This design was run with a modified .lib file in place of the original IHP SG13G2 PDK's. Gate delays, capacitances and power were changed (see the excerpt below), so these are not the results of the original IHP SG13G2. The PDK's .lef, .gds and wire RC files are unchanged.

**src/rtl/rv32_mem_pkg.sv**
```systemverilog
// Shared types for the MEM-stage load/store unit: funct3 codes, FSM states,
// captured request and MEM/WB response records.
package rv32_mem_pkg;

  localparam logic [2:0] F3_B  = 3'b000;
  localparam logic [2:0] F3_H  = 3'b001;
  localparam logic [2:0] F3_W  = 3'b010;
  localparam logic [2:0] F3_BU = 3'b100;
  localparam logic [2:0] F3_HU = 3'b101;

  typedef enum logic {
    ST_IDLE = 1'b0,
    ST_BUSY = 1'b1
  } lsu_state_e;

  typedef struct packed {
    logic        mem_rd;
    logic        reg_wr;
    logic        mux_reg_wr;
    logic [2:0]  funct3;
    logic [4:0]  rd;
    logic [31:0] ula_res;
  } lsu_req_t;

  typedef struct packed {
    logic        mem_rd;
    logic        reg_wr;
    logic        mux_reg_wr;
    logic [4:0]  rd;
    logic [31:0] ula_res;
    logic [31:0] mem_res;
  } lsu_rsp_t;

  // Store funct3 shares the size encoding in bits [1:0] with loads.
  function automatic logic is_misaligned(input logic [2:0] f3, input logic [1:0] a);
    case (f3[1:0])
      2'b01:   return a[0];
      2'b10:   return a != 2'b00;
      default: return 1'b0;
    endcase
  endfunction

endpackage

```
**src/rtl/lsu_align.sv**
```systemverilog
// Combinational lane logic: byte enables, lane-replicated store data and
// sign/zero-extended load extraction from the selected byte/half lane.
module lsu_align
  import rv32_mem_pkg::*;
(
  input  logic [2:0]  funct3,
  input  logic [1:0]  a_lo,
  input  logic [31:0] store_data,
  input  logic [31:0] rdata,
  output logic [3:0]  be,
  output logic [31:0] wdata,
  output logic [31:0] load_val
);

  logic [7:0]  b_sel;
  logic [15:0] h_sel;

  always_comb begin
    b_sel    = rdata[{a_lo, 3'b000} +: 8];
    h_sel    = a_lo[1] ? rdata[31:16] : rdata[15:0];
    be       = 4'b1111;
    wdata    = store_data;
    load_val = rdata;
    case (funct3)
      F3_B, F3_BU: begin
        be       = 4'b0001 << a_lo;
        wdata    = {4{store_data[7:0]}};
        load_val = {{24{b_sel[7] & ~funct3[2]}}, b_sel};
      end
      F3_H, F3_HU: begin
        // a[0] is ignored here; misalignment is handled upstream
        be       = 4'b0011 << {a_lo[1], 1'b0};
        wdata    = {2{store_data[15:0]}};
        load_val = {{16{h_sel[15] & ~funct3[2]}}, h_sel};
      end
      default: begin
        be       = 4'b1111;
        wdata    = store_data;
        load_val = rdata;
      end
    endcase
  end

endmodule

```
**src/rtl/mem_stage_lsu.sv**
```systemverilog
// MEM-stage LSU: req/ack data-memory handshake with timeout, pipeline stall,
// flush-suppressed writeback. Define LSU_MISALIGN_TRAP_EN to trap misaligned H/W.
module mem_stage_lsu
  import rv32_mem_pkg::*;
#(
  parameter int unsigned TIMEOUT_CYCLES = 255
) (
  input  logic        clk,
  input  logic        rst,
  input  logic        in_valid,
  input  logic        mem_rd_in,
  input  logic        mem_wr_in,
  input  logic        reg_wr_in,
  input  logic        mux_reg_wr_in,
  input  logic [2:0]  funct3_in,
  input  logic [4:0]  rd_in,
  input  logic [31:0] ula_res_in,
  input  logic [31:0] store_in,
  input  logic        flush,
  output logic        dmem_req,
  output logic        dmem_we,
  output logic [31:0] dmem_addr,
  output logic [3:0]  dmem_be,
  output logic [31:0] dmem_wdata,
  input  logic [31:0] dmem_rdata,
  input  logic        dmem_ack,
  output logic        stall,
  output logic        mem_rd_out,
  output logic        reg_wr_out,
  output logic        mux_reg_wr_out,
  output logic [4:0]  rd_out,
  output logic [31:0] ula_res_out,
  output logic [31:0] mem_res_out,
  output logic        err_out
);

  localparam logic [15:0] CNT_LAST = 16'(TIMEOUT_CYCLES - 1);

  lsu_state_e  state_q, state_d;
  lsu_req_t    req_q, req_d;
  lsu_rsp_t    rsp_q, rsp_d;
  logic        dreq_q, dreq_d, we_q, we_d, err_q, err_d, flushed_q, flushed_d;
  logic [31:0] addr_q, addr_d, wdata_q, wdata_d;
  logic [3:0]  be_q, be_d;
  logic [15:0] cnt_q, cnt_d;
  logic        access, trap, fl;
  logic [2:0]  al_f3;
  logic [1:0]  al_a;
  logic [3:0]  al_be;
  logic [31:0] al_wdata, al_load;

  assign access = mem_rd_in | mem_wr_in;
`ifdef LSU_MISALIGN_TRAP_EN
  assign trap = is_misaligned(funct3_in, ula_res_in[1:0]);
`else
  assign trap = 1'b0;
`endif

  // One aligner serves both directions: store lanes at accept, load extract in BUSY.
  assign al_f3 = (state_q == ST_BUSY) ? req_q.funct3 : funct3_in;
  assign al_a  = (state_q == ST_BUSY) ? req_q.ula_res[1:0] : ula_res_in[1:0];

  lsu_align u_align (
    .funct3     (al_f3),
    .a_lo       (al_a),
    .store_data (store_in),
    .rdata      (dmem_rdata),
    .be         (al_be),
    .wdata      (al_wdata),
    .load_val   (al_load)
  );

  always_comb begin
    state_d   = state_q;
    req_d     = req_q;
    dreq_d    = dreq_q;
    we_d      = we_q;
    addr_d    = addr_q;
    be_d      = be_q;
    wdata_d   = wdata_q;
    cnt_d     = cnt_q;
    flushed_d = flushed_q;
    rsp_d     = '0;
    err_d     = 1'b0;
    stall     = 1'b0;
    fl        = flushed_q | flush;
    case (state_q)
      ST_IDLE: begin
        if (in_valid && !flush) begin
          if (!access) begin
            rsp_d.mem_rd     = mem_rd_in;
            rsp_d.reg_wr     = reg_wr_in;
            rsp_d.mux_reg_wr = mux_reg_wr_in;
            rsp_d.rd         = rd_in;
            rsp_d.ula_res    = ula_res_in;
          end else if (trap) begin
            err_d = 1'b1;
          end else begin
            stall     = 1'b1;
            state_d   = ST_BUSY;
            dreq_d    = 1'b1;
            we_d      = mem_wr_in;
            addr_d    = {ula_res_in[31:2], 2'b00};
            be_d      = al_be;
            wdata_d   = al_wdata;
            cnt_d     = '0;
            flushed_d = 1'b0;
            req_d     = '{mem_rd: mem_rd_in, reg_wr: reg_wr_in, mux_reg_wr: mux_reg_wr_in,
                          funct3: funct3_in, rd: rd_in, ula_res: ula_res_in};
          end
        end
      end
      ST_BUSY: begin
        flushed_d = fl;
        if (dmem_ack) begin
          state_d          = ST_IDLE;
          dreq_d           = 1'b0;
          rsp_d.mem_rd     = req_q.mem_rd & ~fl;
          rsp_d.reg_wr     = req_q.reg_wr & ~fl;
          rsp_d.mux_reg_wr = req_q.mux_reg_wr;
          rsp_d.rd         = req_q.rd;
          rsp_d.ula_res    = req_q.ula_res;
          rsp_d.mem_res    = req_q.mem_rd ? al_load : '0;
        end else if (cnt_q == CNT_LAST) begin
          // Abort releases the pipeline in this cycle; the result is a bubble.
          state_d = ST_IDLE;
          dreq_d  = 1'b0;
          err_d   = 1'b1;
        end else begin
          stall = 1'b1;
          cnt_d = cnt_q + 16'd1;
        end
      end
      default: state_d = ST_IDLE;
    endcase
  end

  always_ff @(posedge clk) begin
    if (rst) begin
      state_q   <= ST_IDLE;
      req_q     <= '0;
      rsp_q     <= '0;
      dreq_q    <= 1'b0;
      we_q      <= 1'b0;
      addr_q    <= '0;
      be_q      <= '0;
      wdata_q   <= '0;
      cnt_q     <= '0;
      flushed_q <= 1'b0;
      err_q     <= 1'b0;
    end else begin
      state_q   <= state_d;
      req_q     <= req_d;
      rsp_q     <= rsp_d;
      dreq_q    <= dreq_d;
      we_q      <= we_d;
      addr_q    <= addr_d;
      be_q      <= be_d;
      wdata_q   <= wdata_d;
      cnt_q     <= cnt_d;
      flushed_q <= flushed_d;
      err_q     <= err_d;
    end
  end

  assign dmem_req       = dreq_q;
  assign dmem_we        = we_q;
  assign dmem_addr      = addr_q;
  assign dmem_be        = be_q;
  assign dmem_wdata     = wdata_q;
  assign mem_rd_out     = rsp_q.mem_rd;
  assign reg_wr_out     = rsp_q.reg_wr;
  assign mux_reg_wr_out = rsp_q.mux_reg_wr;
  assign rd_out         = rsp_q.rd;
  assign ula_res_out    = rsp_q.ula_res;
  assign mem_res_out    = rsp_q.mem_res;
  assign err_out        = err_q;

endmodule

```
**config.mk**
```make
export PLATFORM = ihp-sg13g2
export DESIGN_NAME = mem_stage_lsu
export DESIGN_NICKNAME = d
export VERILOG_FILES = /design/src/rtl/rv32_mem_pkg.sv /design/src/rtl/lsu_align.sv /design/src/rtl/mem_stage_lsu.sv
export SDC_FILE = /design/constraint.sdc
export NUM_CORES = 1
export LEC_CHECK = 0
export BUFFER_PORTS_ARGS = -buffer_cell sg13g2_buf_2
export CORE_MARGIN = 20
export CORE_UTILIZATION = 25
export DETAILED_ROUTE_END_ITERATION = 8
export LIB_FILES = /design/modified/sg13g2_stdcell_typ_1p20V_25C.lib
export SETUP_SLACK_MARGIN = 0.3
export SYNTH_ARGS = -nofsm -noshare
export SYNTH_HDL_FRONTEND = slang
export SYNTH_SLANG_ARGS = --single-unit
```
**constraint.sdc**
```tcl
create_clock -name clk -period 1.3 [get_ports clk]
set_clock_uncertainty 0.2 [all_clocks]
set_input_delay 0.195 -clock clk [delete_from_list [all_inputs] [get_ports clk]]
set_output_delay 0.195 -clock clk [all_outputs]
set_load 0.01 [all_outputs]
```
**ihp-sg13g2_excerpts/config.mk**
```make
# Some lines of ihp-sg13g2/config.mk
# A value set with ?= is a default, which the design's own settings replace.
export DONT_USE_CELLS += \
sg13g2_lgcp_1 \
sg13g2_sighold \
sg13g2_slgcp_1 \
sg13g2_dfrbp_2
export IO_PLACER_V ?= Metal2
export IO_PLACER_H ?= Metal3
export CORE_MARGIN ?= 17.5
export PLACE_DENSITY ?= 0.65
export MIN_ROUTING_LAYER    ?= Metal2
export MAX_ROUTING_LAYER    ?= Metal5
```
**ihp-sg13g2_excerpts/tech.lef**
```lef
# Some lines of ihp-sg13g2/lef/sg13g2_tech.lef
LAYER Metal1
  TYPE ROUTING ;
  DIRECTION HORIZONTAL ;
  PITCH 0.42 ;
  WIDTH 0.16 ;
END Metal1
LAYER Metal2
  TYPE ROUTING ;
  DIRECTION VERTICAL ;
  PITCH 0.48 ;
  WIDTH 0.20 ;
END Metal2
LAYER Metal3
  TYPE ROUTING ;
  DIRECTION HORIZONTAL ;
  PITCH 0.42 ;
  WIDTH 0.20 ;
END Metal3
LAYER Metal4
  TYPE ROUTING ;
  DIRECTION VERTICAL ;
  PITCH 0.48 ;
  WIDTH 0.20 ;
END Metal4
LAYER Metal5
  TYPE ROUTING ;
  DIRECTION HORIZONTAL ;
  PITCH 0.42 ;
  WIDTH 0.20 ;
END Metal5
# Some lines of ihp-sg13g2/lef/sg13g2_stdcell.lef
SITE CoreSite
  CLASS CORE ;
  SIZE 0.48 BY 3.78 ;
END CoreSite
```
**ihp-sg13g2_excerpts/setRC.tcl**
```tcl
# Some lines of ihp-sg13g2/setRC.tcl
# kohm/um and pF/um, for estimates until the routed wires are extracted.
set_layer_rc -layer Metal2 -resistance 2.53519E-03 -capacitance 1.69121E-04
set_layer_rc -layer Metal3 -resistance 1.54329E-03 -capacitance 1.82832E-04
set_layer_rc -layer Metal4 -resistance 6.31424E-04 -capacitance 1.66454E-04
set_layer_rc -layer Metal5 -resistance 6.84051E-04 -capacitance 8.57431E-05
set_wire_rc -signal -resistance 2.07259E-03 -capacitance 1.73072E-04
set_wire_rc -clock -resistance 2.48603E-03 -capacitance 1.44812E-04
```
**ihp-sg13g2_excerpts/modified/cells.lib**
```liberty
/* modified .lib: these are not the original PDK's values */
/* An excerpt, not the whole library; the values are the modified ones that the flow read. Cells:
   for some kinds of gate, the type with the most total area after synthesis of the first run. Some
   cells of the worst setup path after layout of the first run are included. Delay tables are given
   for some arcs of that path, cut to the rows and columns near its slews and loads. Further tables
   are examples, with their first few index points only. Everything else is left out. */
/* /design/modified/sg13g2_stdcell_typ_1p20V_25C.lib (modified) */
library (sg13g2_stdcell_typ_1p20V_25C) {
  delay_model : table_lookup;
  capacitive_load_unit (1,pf);
  leakage_power_unit : "1pW";
  time_unit : "1ns";
  voltage_unit : "1V";
  input_threshold_pct_fall : 50;
  input_threshold_pct_rise : 50;
  nom_voltage : 1.2;
  output_threshold_pct_fall : 50;
  output_threshold_pct_rise : 50;
  slew_lower_threshold_pct_fall : 20;
  slew_lower_threshold_pct_rise : 20;
  slew_upper_threshold_pct_fall : 80;
  slew_upper_threshold_pct_rise : 80;
  power_lut_template (POWER_7x7ds1) {
    variable_1 : input_transition_time;
    variable_2 : total_output_net_capacitance;
  }
  lu_table_template (TIMING_DELAY_7x7ds1) {
    variable_1 : input_net_transition;
    variable_2 : total_output_net_capacitance;
  }
  power_lut_template (passive_POWER_7x1ds1) {
    variable_1 : input_transition_time;
  }
  cell (sg13g2_a21oi_1) {
    area : 9.072;
    cell_leakage_power : 66.3967;
    pin (Y) {
      direction : "output";
      function : "!((A1*A2)+B1)";
      max_capacitance : 0.3;
      timing () {
        related_pin : "A1";
        timing_sense : negative_unate;
        timing_type : combinational;
        cell_rise (TIMING_DELAY_7x7ds1) {
          index_1 ("0.0186, 0.0966");
          index_2 ("0.001, 0.0234, 0.039");
          values ( \
            "0.0548849, 0.209083, 0.314421", \
            "0.0849979, 0.24706, 0.352894" \
          );
        }
      }
    }
    pin (A1) {
      direction : "input";
      capacitance : 0.00349615;
    }
    pin (A2) {
      direction : "input";
      capacitance : 0.00353741;
    }
    pin (B1) {
      direction : "input";
      capacitance : 0.00333882;
    }
  }
  cell (sg13g2_and2_1) {
    area : 9.072;
    cell_leakage_power : 66.0528;
    pin (X) {
      direction : "output";
      function : "(A*B)";
      max_capacitance : 0.3;
      timing () {
        related_pin : "A";
        timing_sense : positive_unate;
        timing_type : combinational;
        cell_rise (TIMING_DELAY_7x7ds1) {
          index_1 ("0.0186, 0.0966");
          index_2 ("0.001, 0.0234");
          values ( \
            "0.0596677, 0.121574", \
            "0.0886385, 0.151421" \
          );
        }
      }
    }
    pin (A) {
      direction : "input";
      capacitance : 0.00287309;
    }
    pin (B) {
      direction : "input";
      capacitance : 0.00286582;
    }
  }
  cell (sg13g2_buf_1) {
    area : 7.2576;
    cell_leakage_power : 41.9205;
    pin (X) {
      direction : "output";
      function : "A";
      max_capacitance : 0.3;
      timing () {
        related_pin : "A";
        timing_sense : positive_unate;
        timing_type : combinational;
        cell_fall (TIMING_DELAY_7x7ds1) {
          index_1 ("0.0186, 0.0966, 0.174");
          index_2 ("0.001, 0.0234");
          values ( \
            "0.0432126, 0.0884706", \
            "0.0700947, 0.116552", \
            "0.0864452, 0.13404" \
          );
        }
      }
    }
    pin (A) {
      direction : "input";
      capacitance : 0.00248973;
    }
  }
  cell (sg13g2_dfrbpq_1) {
    area : 48.9888;
    cell_leakage_power : 219.522;
    pin (Q) {
      direction : "output";
      function : "IQ";
      max_capacitance : 0.3;
    }
    pin (CLK) {
      direction : "input";
      capacitance : 0.00254811;
      internal_power () {
        rise_power (passive_POWER_7x1ds1) {
          index_1 ("0.0186, 0.0966, 0.174");
          values ( \
            "0.0122619, 0.0118332, 0.0118625" \
          );
        }
      }
    }
    pin (D) {
      direction : "input";
      capacitance : 0.00130605;
    }
    pin (RESET_B) {
      direction : "input";
      capacitance : 0.00467973;
    }
    ff (IQ,IQN) {
      clear : "RESET_B'";
      clocked_on : "CLK";
      next_state : "D";
    }
  }
  cell (sg13g2_dfrbpq_2) {
    area : 50.8032;
    pin (Q) {
      direction : "output";
      function : "IQ";
      max_capacitance : 0.6;
      timing () {
        related_pin : "CLK";
        timing_sense : non_unate;
        timing_type : rising_edge;
        cell_fall (TIMING_DELAY_7x7ds1) {
          index_1 ("0.0186, 0.0966");
          index_2 ("0.001, 0.0468");
          values ( \
            "0.125097, 0.171877", \
            "0.15328, 0.200006" \
          );
        }
      }
    }
    pin (CLK) {
      direction : "input";
      capacitance : 0.00255674;
    }
    pin (D) {
      direction : "input";
      capacitance : 0.00130942;
    }
    pin (RESET_B) {
      direction : "input";
      capacitance : 0.00472026;
    }
    ff (IQ,IQN) {
      clear : "RESET_B'";
      clocked_on : "CLK";
      next_state : "D";
    }
  }
  cell (sg13g2_inv_1) {
    area : 5.4432;
    cell_leakage_power : 43.4722;
    pin (Y) {
      direction : "output";
      function : "!(A)";
      max_capacitance : 0.3;
      timing () {
        related_pin : "A";
        timing_sense : negative_unate;
        timing_type : combinational;
        cell_rise (TIMING_DELAY_7x7ds1) {
          index_1 ("0.0186, 0.0966");
          index_2 ("0.001, 0.0234, 0.039");
          values ( \
            "0.024472, 0.101027, 0.152483", \
            "0.0474017, 0.151581, 0.205087" \
          );
        }
      }
    }
    pin (A) {
      direction : "input";
      capacitance : 0.00289612;
    }
  }
  cell (sg13g2_mux2_1) {
    area : 18.144;
    cell_leakage_power : 98.5356;
    pin (X) {
      direction : "output";
      function : "(!S*A0)+(S*A1)";
      max_capacitance : 0.3;
      timing () {
        related_pin : "A0";
        timing_sense : positive_unate;
        timing_type : combinational;
        cell_rise (TIMING_DELAY_7x7ds1) {
          index_1 ("0.0186, 0.0966");
          index_2 ("0.001, 0.0234");
          values ( \
            "0.0575442, 0.108982", \
            "0.0834113, 0.135091" \
          );
        }
      }
      internal_power () {
        related_pin : "S";
        rise_power (POWER_7x7ds1) {
          index_1 ("0.0186, 0.0966");
          index_2 ("0.001, 0.0234");
          values ( \
            "0.00953061, 0.00993024", \
            "0.0094347, 0.00981407" \
          );
        }
      }
    }
    pin (A0) {
      direction : "input";
      capacitance : 0.00369813;
    }
    pin (A1) {
      direction : "input";
      capacitance : 0.00383653;
    }
    pin (S) {
      direction : "input";
      capacitance : 0.00671691;
    }
  }
  cell (sg13g2_nand2_1) {
    area : 7.2576;
    cell_leakage_power : 35.7481;
    pin (Y) {
      direction : "output";
      function : "!(A*B)";
      max_capacitance : 0.3;
      internal_power () {
        related_pin : "B";
        rise_power (POWER_7x7ds1) {
          index_1 ("0.0186, 0.0966, 0.174");
          index_2 ("0.001, 0.0234");
          values ( \
            "0.0020716, 0.00222829", \
            "0.00190959, 0.00208372", \
            "0.00203314, 0.00201823" \
          );
        }
      }
    }
    pin (A) {
      direction : "input";
      capacitance : 0.0024819;
    }
    pin (B) {
      direction : "input";
      capacitance : 0.00256118;
    }
  }
  cell (sg13g2_nand4_1) {
    area : 10.8864;
    pin (Y) {
      direction : "output";
      function : "!(A*B*C*D)";
      max_capacitance : 0.3;
      timing () {
        related_pin : "A";
        timing_sense : negative_unate;
        timing_type : combinational;
        cell_fall (TIMING_DELAY_7x7ds1) {
          index_1 ("0.0186, 0.0966");
          index_2 ("0.001, 0.0234, 0.039");
          values ( \
            "0.0588565, 0.243296, 0.369476", \
            "0.0857823, 0.277586, 0.404239" \
          );
        }
      }
    }
    pin (A) {
      direction : "input";
      capacitance : 0.00246909;
    }
    pin (B) {
      direction : "input";
      capacitance : 0.00258889;
    }
    pin (C) {
      direction : "input";
      capacitance : 0.002605;
    }
    pin (D) {
      direction : "input";
      capacitance : 0.00257943;
    }
  }
  cell (sg13g2_nor2_1) {
    area : 7.2576;
    cell_leakage_power : 48.9249;
    pin (Y) {
      direction : "output";
      function : "!(A+B)";
      max_capacitance : 0.3;
    }
    pin (A) {
      direction : "input";
      capacitance : 0.00319271;
    }
    pin (B) {
      direction : "input";
      capacitance : 0.00306501;
    }
  }
  cell (sg13g2_nor3_2) {
    area : 16.3296;
    pin (Y) {
      direction : "output";
      function : "!(A+B+C)";
      max_capacitance : 0.6;
      timing () {
        related_pin : "C";
        timing_sense : negative_unate;
        timing_type : combinational;
        cell_rise (TIMING_DELAY_7x7ds1) {
          index_1 ("0.0186, 0.0966");
          index_2 ("0.001, 0.0468");
          values ( \
            "0.0305566, 0.167327", \
            "0.0458881, 0.186674" \
          );
        }
      }
    }
    pin (A) {
      direction : "input";
      capacitance : 0.00604767;
    }
    pin (B) {
      direction : "input";
      capacitance : 0.00603939;
    }
    pin (C) {
      direction : "input";
      capacitance : 0.00585044;
    }
  }
  cell (sg13g2_nor4_2) {
    area : 21.7728;
    pin (Y) {
      direction : "output";
      function : "!(A+B+C+D)";
      max_capacitance : 0.6;
      timing () {
        related_pin : "D";
        timing_sense : negative_unate;
        timing_type : combinational;
        cell_rise (TIMING_DELAY_7x7ds1) {
          index_1 ("0.0186, 0.0966");
          index_2 ("0.001, 0.0468, 0.078");
          values ( \
            "0.0410955, 0.224343, 0.346253", \
            "0.0571146, 0.24125, 0.363631" \
          );
        }
      }
    }
    pin (A) {
      direction : "input";
      capacitance : 0.00604682;
    }
    pin (B) {
      direction : "input";
      capacitance : 0.00600302;
    }
    pin (C) {
      direction : "input";
      capacitance : 0.00595566;
    }
    pin (D) {
      direction : "input";
      capacitance : 0.00581067;
    }
  }
  cell (sg13g2_o21ai_1) {
    area : 9.072;
    cell_leakage_power : 48.1232;
    pin (Y) {
      direction : "output";
      function : "!((A1+A2)*B1)";
      max_capacitance : 0.3;
      timing () {
        related_pin : "A1";
        timing_sense : negative_unate;
        timing_type : combinational;
        cell_rise (TIMING_DELAY_7x7ds1) {
          index_1 ("0.0186, 0.0966, 0.174");
          index_2 ("0.001, 0.0234");
          values ( \
            "0.05481, 0.183374", \
            "0.0781856, 0.209946", \
            "0.0933849, 0.232687" \
          );
        }
      }
    }
    pin (A1) {
      direction : "input";
      capacitance : 0.00357384;
    }
    pin (A2) {
      direction : "input";
      capacitance : 0.00354104;
    }
    pin (B1) {
      direction : "input";
      capacitance : 0.00340221;
    }
  }
  cell (sg13g2_or3_1) {
    area : 12.7008;
    cell_leakage_power : 65.8384;
    pin (X) {
      direction : "output";
      function : "(A+B+C)";
      max_capacitance : 0.3;
    }
    pin (A) {
      direction : "input";
      capacitance : 0.0033725;
    }
    pin (B) {
      direction : "input";
      capacitance : 0.00328592;
    }
    pin (C) {
      direction : "input";
      capacitance : 0.003124;
    }
  }
  cell (sg13g2_or4_1) {
    area : 14.5152;
    pin (X) {
      direction : "output";
      function : "(A+B+C+D)";
      max_capacitance : 0.3;
      timing () {
        related_pin : "A";
        timing_sense : positive_unate;
        timing_type : combinational;
        cell_fall (TIMING_DELAY_7x7ds1) {
          index_1 ("0.0186, 0.0966");
          index_2 ("0.001, 0.0234, 0.039");
          values ( \
            "0.117385, 0.172174, 0.198044", \
            "0.133881, 0.188657, 0.21498" \
          );
        }
      }
    }
    pin (A) {
      direction : "input";
      capacitance : 0.00336421;
    }
    pin (B) {
      direction : "input";
      capacitance : 0.0032463;
    }
    pin (C) {
      direction : "input";
      capacitance : 0.00320371;
    }
    pin (D) {
      direction : "input";
      capacitance : 0.00309698;
    }
  }
  cell (sg13g2_tiehi) {
    area : 7.2576;
    cell_leakage_power : 21.4845;
    pin (L_HI) {
      direction : "output";
      function : "1";
    }
  }
  cell (sg13g2_xor2_1) {
    area : 14.5152;
    cell_leakage_power : 73.9268;
    pin (X) {
      direction : "output";
      function : "(A^B)";
      max_capacitance : 0.3;
      timing () {
        related_pin : "A";
        timing_sense : non_unate;
        timing_type : combinational;
        cell_rise (TIMING_DELAY_7x7ds1) {
          index_1 ("0.0186, 0.0966, 0.174");
          index_2 ("0.001, 0.0234");
          values ( \
            "0.0411083, 0.133467", \
            "0.0611377, 0.156637", \
            "0.073395, 0.176141" \
          );
        }
      }
    }
    pin (A) {
      direction : "input";
      capacitance : 0.00695178;
    }
    pin (B) {
      direction : "input";
      capacitance : 0.00621409;
    }
  }
}
```
The following results are with the modified .lib, not the original.
# Word-level counts from Yosys, hierarchy flattened
# Index checks and enable logic that the tools add are counted.
# classes
n_addsub,1
eq_ne,9
shifts,3
mux,32
bitwise_logic,11
n_reduce_logical,10
# op_table
operator,count
32-bit case mux with 2 select lines,2
16-bit two-way mux,5
40-bit two-way mux,2
40-bit case mux with 2 select lines,1
72-bit two-way mux,1
32-bit two-way mux,1
16-bit case mux with 2 select lines,1
32-bit by 6-bit indexed part select with 8-bit output,1
"16-bit by 1-bit adder with 16-bit output, second input constant",1
"16-bit by 8-bit == test with 1-bit output, second input constant",1
1-bit two-way mux,12
"2-bit inequality test, second input constant",4
1-bit case mux with 2 select lines,4
4-bit case mux with 2 select lines,1
"3-bit == test, second input constant",2
3-bit AND reduction,2
1-bit inverter,5
1-bit AND,4
4-bit AND reduction,1
2-bit OR reduction,2
4-bit OR reduction,1
"1-bit by 2-bit left shift with 4-bit output, first input constant",1
"2-bit by 2-bit left shift with 4-bit output, first input constant",1
"3-bit by 1-bit == test with 1-bit output, second input constant",1
other kinds (8),9
# word_totals
reg_bits,202
inputBits,113
output_inout_bits,144

# Longest topological paths before layout
# Gate-level depths: netlist of the first run.
# logic_depth
ltp_word,7
depth_mapped,9

# Hierarchy
# A second synthesis of the first run with hierarchy kept.
# hier_totals
cells_unflattened,906
hier_area_um2,15073.7
# modules_own_cells
module,instances,cells_per_inst,area_each_um2
mem_stage_lsu,1,713,13045.8
lsu_align,1,193,2027.9

# Worst setup path after synthesis of the first run
# No wires, ideal clock.
# synth_path
kind,reg2reg
from,reg state_q
to,reg rsp_q (netlist bit mem_res_out[23])
t_arrival_ns,0.861
required_time_ns,0.993
slack_ns,0.132
stages_incl_launch_ff,9
path_buffers,3
path_cell_list,dfrbpq_1 -> buf_16 -> nand3b_1 -> a21o_1 -> nand4_1 -> nand2_2 -> buf_4 -> buf_8 -> a221oi_1
# synth_between
elab_chain_cells,4
elab_cells_between_ends,16
classes_between,eq/ne (3); shift (1); mux (4); bitwise (4); reduce/logical (4)
# synth_rtl
element,line_no,rtl
from (decl),mem_stage_lsu.sv:39,"lsu_state_e state_q, state_d;"
from (signal assigned),mem_stage_lsu.sv:152,state_q <= state_d;
2-bit two-way mux / 3-bit two-way mux (equally long branches),"mem_stage_lsu.sv:61, mem_stage_lsu.sv:60",
"32-bit by 6-bit indexed part select with 8-bit output, or another cell as far along",lsu_align.sv:19,"b_sel = rdata[{a_lo, 3'b000} +: 8];"
"1-bit AND, or another cell as far along",lsu_align.sv:28,"load_val = {{24{b_sel[7] & ~funct3[2]}}, b_sel};"
32-bit case mux with 2 select lines,lsu_align.sv:24,case (funct3)
to (signal assigned),mem_stage_lsu.sv:154,rsp_q <= rsp_d;
to (decl),mem_stage_lsu.sv:41,"lsu_rsp_t rsp_q, rsp_d;"
# Several ways; a longest one is shown, not always the timed one.
# A chain may end at the register's enable or synchronous reset.

# Final worst setup path of the first run
# layout_path
from,reg cnt_q[11]
to,"reg err_q, in the netlist err_out"
# layout_between
elab_chain_cells,4
# layout_rtl
element,line_no,rtl
from (decl),mem_stage_lsu.sv:45,"logic [15:0] cnt_q, cnt_d;"
from (signal assigned),mem_stage_lsu.sv:160,cnt_q <= cnt_d;
16-bit by 8-bit == test with 1-bit output,mem_stage_lsu.sv:124,end else if (cnt_q == CNT_LAST) begin
1-bit two-way mux,mem_stage_lsu.sv:124,
1-bit two-way mux,mem_stage_lsu.sv:115,if (dmem_ack) begin
1-bit case mux with 2 select lines,mem_stage_lsu.sv:87,case (state_q)
to (signal assigned),mem_stage_lsu.sv:162,err_q <= err_d;
to (decl),mem_stage_lsu.sv:42,"logic dreq_q, dreq_d, we_q, we_d, err_q, err_d, flushed_q, flushed_d;"
# No other way between the ends.

# Cells and area after synthesis of the first run, for the excerpt's cell types
# synth_cell_usage
cell,count,total_area_um2
dfrbpq_1,172,8426.1
nand2_1,152,1103.2
mux2_1,44,798.3
a21oi_1,86,780.2
nor2_1,96,696.7
buf_1,64,464.5
xor2_1,7,101.6
nand4_1,9,98.0
and2_1,9,81.6
o21ai_1,7,63.5
inv_1,7,38.1
or3_1,3,38.1
nor3_2,2,32.7
nor4_2,1,21.8
or4_1,1,14.5
tiehi,1,7.3
types not in the excerpt (22),195,2164.3
total,856,14930.4

# Slew, load and delay along the final worst setup path of the first run
# Extracted parasitics: loads include the wires, and delays are computed at the effective capacitance, not at the whole load.
# layout_path_start
kind,reg2reg
launch_clk_at_ns,0.3079
# layout_arcs
cell,arc,edges,wire_delay_in_ns,in_slew_ns,load_pF,arc_delay_ns
dfrbpq_2,CLK to Q,rise to fall,0.0000,0.0232,0.0129,0.1388
or4_1,A to X,fall to fall,0.0002,0.0247,0.0077,0.1351
nor3_2,C to Y,fall to rise,0.0001,0.0348,0.0046,0.0445
nand4_1,A to Y,rise to fall,0.0001,0.0450,0.0100,0.1432
buf_1,A to X,fall to fall,0.0000,0.1465,0.0038,0.0864
buf_1,A to X,fall to fall,0.0000,0.0216,0.0029,0.0482
buf_1,A to X,fall to fall,0.0000,0.0160,0.0030,0.0464
buf_1,A to X,fall to fall,0.0000,0.0161,0.0046,0.0496
buf_1,A to X,fall to fall,0.0000,0.0196,0.0038,0.0492
buf_1,A to X,fall to fall,0.0000,0.0179,0.0058,0.0527
buf_1,A to X,fall to fall,0.0000,0.0224,0.0094,0.0616
buf_1,A to X,fall to fall,0.0002,0.0312,0.0045,0.0546
buf_1,A to X,fall to fall,0.0000,0.0198,0.0072,0.0562
buf_1,A to X,fall to fall,0.0001,0.0258,0.0056,0.0549
buf_1,A to X,fall to fall,0.0001,0.0220,0.0060,0.0546
buf_1,A to X,fall to fall,0.0001,0.0231,0.0052,0.0532
buf_2,A to X,fall to fall,0.0000,0.0210,0.0093,0.0600
nor4_2,D to Y,fall to rise,0.0001,0.0220,0.0082,0.0707
# layout_capture
t_arrival_ns,1.5690
required_time_ns,1.3047
slack_ns,-0.2644

The following results are with the modified .lib, not the original.
==> impl_results.md, run 1 <==
* Status: complete, but fails checks
* Violated checks: negative hold slack, max-fanout violations, negative setup slack
* GP Congestion at roughly 0.59
* Worst slew pin tran at 0.2461 ns
* First-pass GRT wire length at 65120 um
* Synth-to-Final Area Change at 68.26%
* Post-CTS Hold Buffers at between 100 and 150
* Max-fanout violation count at 1
* Final cell count without fillers at 1546
* CP Launch Type: flop
* Metal3 wire length at 18720 um
* Top cells by count, synth: dfrbpq_1, nand2_1, nor2_1
* Tot Pwr at ~16 mW
* Netlist cell types at 38
* Via count at 8229
* Cells after synthesis at between 800 and 900
* Max rail drop VDD at about 14000 uV
* Diode count at 0
* HP Class: in2reg
* Vias in the first global route at 8648
* Share of layout cells above drive strength 1 at 41.27%
* Synth area leaders: dfrbpq_1, nand2_1, mux2_1
* Area after DPL at 18680 um^2
* Row cnt at 63
* Worst Path Max Fanout at 3
* Worst-skew pair later-pin latency at 0.31 ns
* Most frequent cell after synthesis: dfrbpq_1
* WP data arrival at 1.57 ns
* Worst EP required at 1.30 ns
* Post-synthesis sequential area ratio at 56.44%
* Die width at 284.4 um
* Peak Freq at 639.2 MHz
* Power per cell area at 649.4 nW/um^2
* Top cell type by total area after synthesis: dfrbpq_1
* DRC violations left at 0
* Rel. slew slack at 90.18%
* Final worst path period share at 120.3%
* Avg Synthesized Cell Area at 17.44 um^2
* Nature of the critical path endpoint: flop
* # Taps at 0
* Avg WL per Cell at 28.67 um
* DP HPWL at 31690 um
* Multi-input gate area in the final layout at 6385 um^2
* Design Area, Final at 25130 um^2
* Metal4 Wirelength at 1389 um
* Grt ovf at 0
* Initial antenna violation count at 0
* CTS Buf Count at between 40 and 50
* CTS tree: done
* Post-Syn Area at 14930 um^2
* Hold Vio Cnt, Final at 2
* Placed Cells at 1288
* Slew Limit Fails at 0
* WL Metal2 at 24190 um
* H-tree Lvls at 5
* Starting Density at around a quarter
* Clk buf depth at 3
* Die H at 284.4 um
* Top-area cell type share of the netlist area at 56.44%
* Root Buffer: buf_8
* First-pass DRT Iterations at 5
* Pleak at 865.1 nW
* Final WS setup at -0.2644 ns
* RSZ-0062 raised after global routing: yes
* Register area at 8446 um^2
* Initial detailed-routing violation count at approximately 500
* Max Cap Violations at 0
* Clock period minus worst slack at 1.564 ns
* Yosys reg bits at 172
* Final nets at 1648
* Ys flop type: dfrbpq_1
* Final wirelength at between 40000 and 50000 um
* Setup violations, final at 40
* # port buffers at 254
* Top Ports at 257
* Vias per cell at 5.323
* # clock sinks at 172
* Core ar. at 58070 um^2
* Kind of critical path: reg2reg
* Ys Warns at 1
* Largest net degree at the start of global routing at 17
* DRT antenna net count at 0
* Hold Slack at -0.07541 ns
* Clock transition at path regs at 0.02 ns
* Die area at 80880 um^2
* Fillers at 3429
* Gr usage total at 7.061%
## report_power, final
| part | internal, mW | total [mW] | switching, mW |
|---|---|---|---|
| Clock | 4.52 | 6.35 | 1.82 |
| Combinational | 1.00 | 1.75 | 0.745 |
| Sequential | 8.16 | 8.23 | 0.0621 |
## timing repair
action                                  in CTS  in global routing
setup buffers                               65                 17
endpoints found under the hold margin      156                  3
pin swaps                                  129                 54
resized for setup                          291                 72
endpoints found under the setup margin     172                177
## worst max-delay path, stage by stage (launching register included)
cell	delay (ns)
dfrbpq_2	0.14
or4_1	0.14
nor3_2	0.04
nand4_1	0.14
buf_1	0.09
buf_1	0.05
buf_1	0.05
buf_1	0.05
buf_1	0.05
buf_1	0.05
buf_1	0.06
buf_1	0.05
buf_1	0.06
buf_1	0.05
buf_1	0.05
buf_1	0.05
buf_2	0.06
nor4_2	0.07
## registers in the layout, indices dropped and copies added (netlist names)
signal,count
req_q,43
mem_res_out,32
reg_wr_out,1
ula_res_out,32
dmem_wdata,32
flushed_q,1
dmem_be,4
state_q,1
mem_rd_out,1
err_out,1
cnt_q,16
dmem_we,1
dmem_req,1
rd_out,5
mux_reg_wr_out,1
## final cells by class
cell class / count / share of cell area (%)
flip-flops and latches: 172 / 33.61
repair buffers: 558 / 29.28
multi-input cells: 572 / 25.41
inverters: 8 / 0.2166
clock buffers: 62 / 6.449
tie cells: 174 / 5.026
## final timing paths
check	startpoint	end	slack, ns	cells past startpoint
worst max-delay path	cnt_q[11]	err_out	-0.26	17
worst min-delay path	dmem_ack	err_out	-0.08	3
worst max register to register	cnt_q[11]	err_out	-0.26	17
worst min register to register	dmem_be[3]	dmem_be[3]	0.02	2
## layout by cell type (no fill, tap or decap), drive strengths merged, types with 8 or more instances in the layout
cell and instances:
dlygate4sd3 114, dfrbpq 172, buf 506, a22oi 56, nand3 9, nor3 26, inv 8, a221oi 19
nor2b 23, tiehi 172, nand4 9, a21oi 86, and2 9, nand2 153, mux2 45, nor2 97
## routing by layer
| metal | up-vias | share of wire [%] | global-route usage [%] |
|---|---|---|---|
| Metal1 | 4232 | - | - |
| Metal4 | 2 | 3.1 | 0.2344 |
| Metal5 | - | 0.020 | 0 |
| Metal3 | 206 | 42 | 10.81 |
| Metal2 | 3789 | 55 | 17.97 |
## logic make-up after synthesis
kind of cell	after synthesis	synth area share, %
buffers and inverters	110	6.562
XOR/XNOR	10	0.9722
AND/OR/NAND/NOR	347	18.71
AO/OA/AOI/OAI	170	11.74
other	2	0.09722
multiplexers	45	5.481
flip-flops	172	56.44
## stage by stage
step	utilization [%]	TNS [ns]	setup WS [ns]
finish	43.27	-3.200	-0.2644
global route	43.27	-6.316	-0.3283
CTS	42.44	-1.040	-0.1901
detailed placement	32.16	-0.08493	-0.04025
global placement	32.16	-0.01726	-0.01467
floorplan	-	0	0.1719
Power figures use the tool's default switching activity.
==> run 2: changes to the inputs <==
--- a/config.mk
+++ b/config.mk
@@ -8,8 +8,10 @@
 export BUFFER_PORTS_ARGS = -buffer_cell sg13g2_buf_2
 export CORE_MARGIN = 20
 export CORE_UTILIZATION = 25
+export CTS_CLUSTER_SIZE = 8
 export DETAILED_ROUTE_END_ITERATION = 8
 export LIB_FILES = /design/modified/sg13g2_stdcell_typ_1p20V_25C.lib
+export PLACE_DENSITY = 0.52
 export SETUP_SLACK_MARGIN = 0.3
 export SYNTH_ARGS = -nofsm -noshare
 export SYNTH_HDL_FRONTEND = slang
The following results are with the modified .lib, not the original.
==> run 2 against run 1 <==
Net effect:
- the run still ends with negative hold slack, max-fanout violations, negative setup slack unresolved
- sequential share of layout area decreased by 2.2 points
- flip-flop and latch count unchanged
- largest cell class is now buffers
- die area unchanged
- count of clock-buffer cells in the layout unchanged
- register-to-register slack improved by 0.16 ns
- clock power about the same
- first-iteration DRC count decreased by 9.4%
- critical path type is now reg2out
- sequential power about the same
- critical path depth decreased by 11
- cell area increased by 7.8%
- via count increased by 1.1%
- highest routed layer unchanged
- combinational power increased by 18%
==> impl_results.md, run 2 (same netlist as run 1, synthesis figures left out) <==
* DRT antenna net count at 0
* Kind of critical path: reg2out
* Power per cell area at 615.6 nW/um^2
* Final wirelength at 45590 um
* Clock power frac at 38.0%
* Diode count at 0
* RSZ-0062 raised after global routing: yes
* Gr usage total at ~7.0%
* Crit-path max cell delay at 0.17 ns
* Hold Slack at -0.07322 ns
* Via count at approximately 8300
* Violated checks: negative hold slack, max-fanout violations, negative setup slack
* Row cnt at 63
* Pint at roughly 14 mW
* Initial antenna violation count at 0
* Rel. slew slack at 90.54%
* Worst EP required at approximately 0.90 ns
* Worst-skew pair later-pin latency at between 0.3 and 0.4 ns
* Psw at 2.695 mW
* Vias per cell at 5.224
* Vias in the first global route at 8585
* Worst slew pin tran at roughly 0.24 ns
* Sw Ratio at 16.17%
* Clk buf depth at 3
* CTS Buf Count at 49
* Avg WL per Cell at ~29 um
* Worst Path Max Fanout at 3
* DRC violations left at 0
* Post-Place Setup Slack at -0.1657 ns
* Max-fanout violation count at 1
* Synth-to-Final Area Change at 81.31%
* Final nets at 1694
* Largest net degree at the start of global routing at 17
* Share of layout cells above drive strength 1 at 45.54%
* Grt ovf at 0
* Status: complete, but fails checks
* Setup violations, final at 35
* Nature of the critical path endpoint: output port
* Die area at 80880 um^2
* Core ar. at 58070 um^2
* Peak Freq at approximately 660 MHz
* First-pass GRT wire length at roughly 65000 um
* CP Launch Type: flop
* Worst path slowest cell: o21ai_1
* DP HPWL at 31500 um
* Placed Cells at 1294
* Commonest non-fill, non-tap cell in the layout: buf_2
* HP Class: in2reg
* Slew Limit Fails at 0
* Final cell count without fillers at ~1600
* GP Congestion at 0.5796
* Max FFs per register at 43
* Final WS setup at -0.2143 ns
* # port buffers at 254
* Max rail drop VDD at 17320 uV
* Top Ports at around 260
* WP data arrival at between 1 and 1.5 ns
* Die H at approximately 280 um
* Clock period minus worst slack at 1.514 ns
* Cell breakdown of the critical path: or4_1, nor3_2, nand4_1, o21ai_1, nand2_2, buf_8
* Starting Density at 25.72%
* Hold Vio Cnt, Final at 4
* # clock sinks at 172
* Combinational share of power at 12.4%
* First-pass DRT Iterations at 5
* Clock transition at path regs at ~0.020 ns
* CTS tree: done
* Initial detailed-routing violation count at 451
* Top reg by flops: req_q
* Die width at about 280 um
* Final worst path period share at 116.5%
* Commonest non-fill, non-tap cells in the layout: buf_2, tiehi, buf_8
* Sequential Power Share at around half
* Max Cap Violations at 0
* # Taps at 0
* Pleak at roughly 840 nW
* Root Buffer: buf_8
* H-tree Lvls at 5
## run 2: changes by cell type in the layout (fill, tap and decap cells not counted), sizes merged
cell,before,now
dlygate4sd3,114,113
buf,506,553
## run 2: path summary, 6_finish.rpt
kind | startpoint | end | slack, ns | cells past startpoint
setup / recovery | cnt_q[14] | stall | -0.21 | 6
hold / removal | dmem_ack | cnt_q[2] | -0.07 | 5
setup reg to reg | state_q | mem_res_out[30] | -0.10 | 10
hold reg to reg | dmem_wdata[17] | dmem_wdata[17] | 0.02 | 2
## run 2: metrics by stage
step	power (mW)	area, um^2	setup TNS, ns	util, %
after floorplan	8.908	16540	0	-
after global placement	9.309	18660	0	32.14
after detailed placement	9.317	18680	-1.092	32.16
after CTS	16.40	24790	-0.3663	42.69
after global routing	17.19	27070	-4.940	46.63
final	16.67	27070	-2.120	46.63
## run 2: metal layers
metal,GRT usage (%),wire (um)
Metal2,17.54,25190
Metal3,11.05,19390
Metal4,0.1812,1004
Metal5,0,2
## run 2: timing repair
item | 4_1_cts | 5_1_grt
hold endpoints to repair | 155 | 10
hold buffers | 112 | 1
setup buffers | 55 | 68
endpoints found under the setup margin | 172 | 234
pin swaps | 94 | 110
gates resized for setup | 317 | 227
## run 2: area by class of cell
type                    instances  area (um^2)
repair buffers                604         9079
inverters                       8        61.69
fillers                      3327        30990
tie cells                     174         1263
flip-flops and latches        172         8515
multi-input cells             572         6537
clock buffers                  62         1618
## run 2: worst max-delay path, delay by kind of cell (launching register included)
kind                   cells  cell delay (ns)
AO/OA/AOI/OAI              1             0.17
buffers and inverters      1             0.07
AND/OR/NAND/NOR            4             0.43
flip-flops                 1             0.14
## run 2: power by group through the flow
stage               clock network (mW)  logic [mW]  registers [mW]
global placement                     0        1.04            8.27
detailed placement                   0        1.04            8.27
floorplan                            0       0.638            8.27
finish                            6.34        2.07            8.26
global route                      6.73        2.20            8.26
CTS                               6.45        1.72            8.22
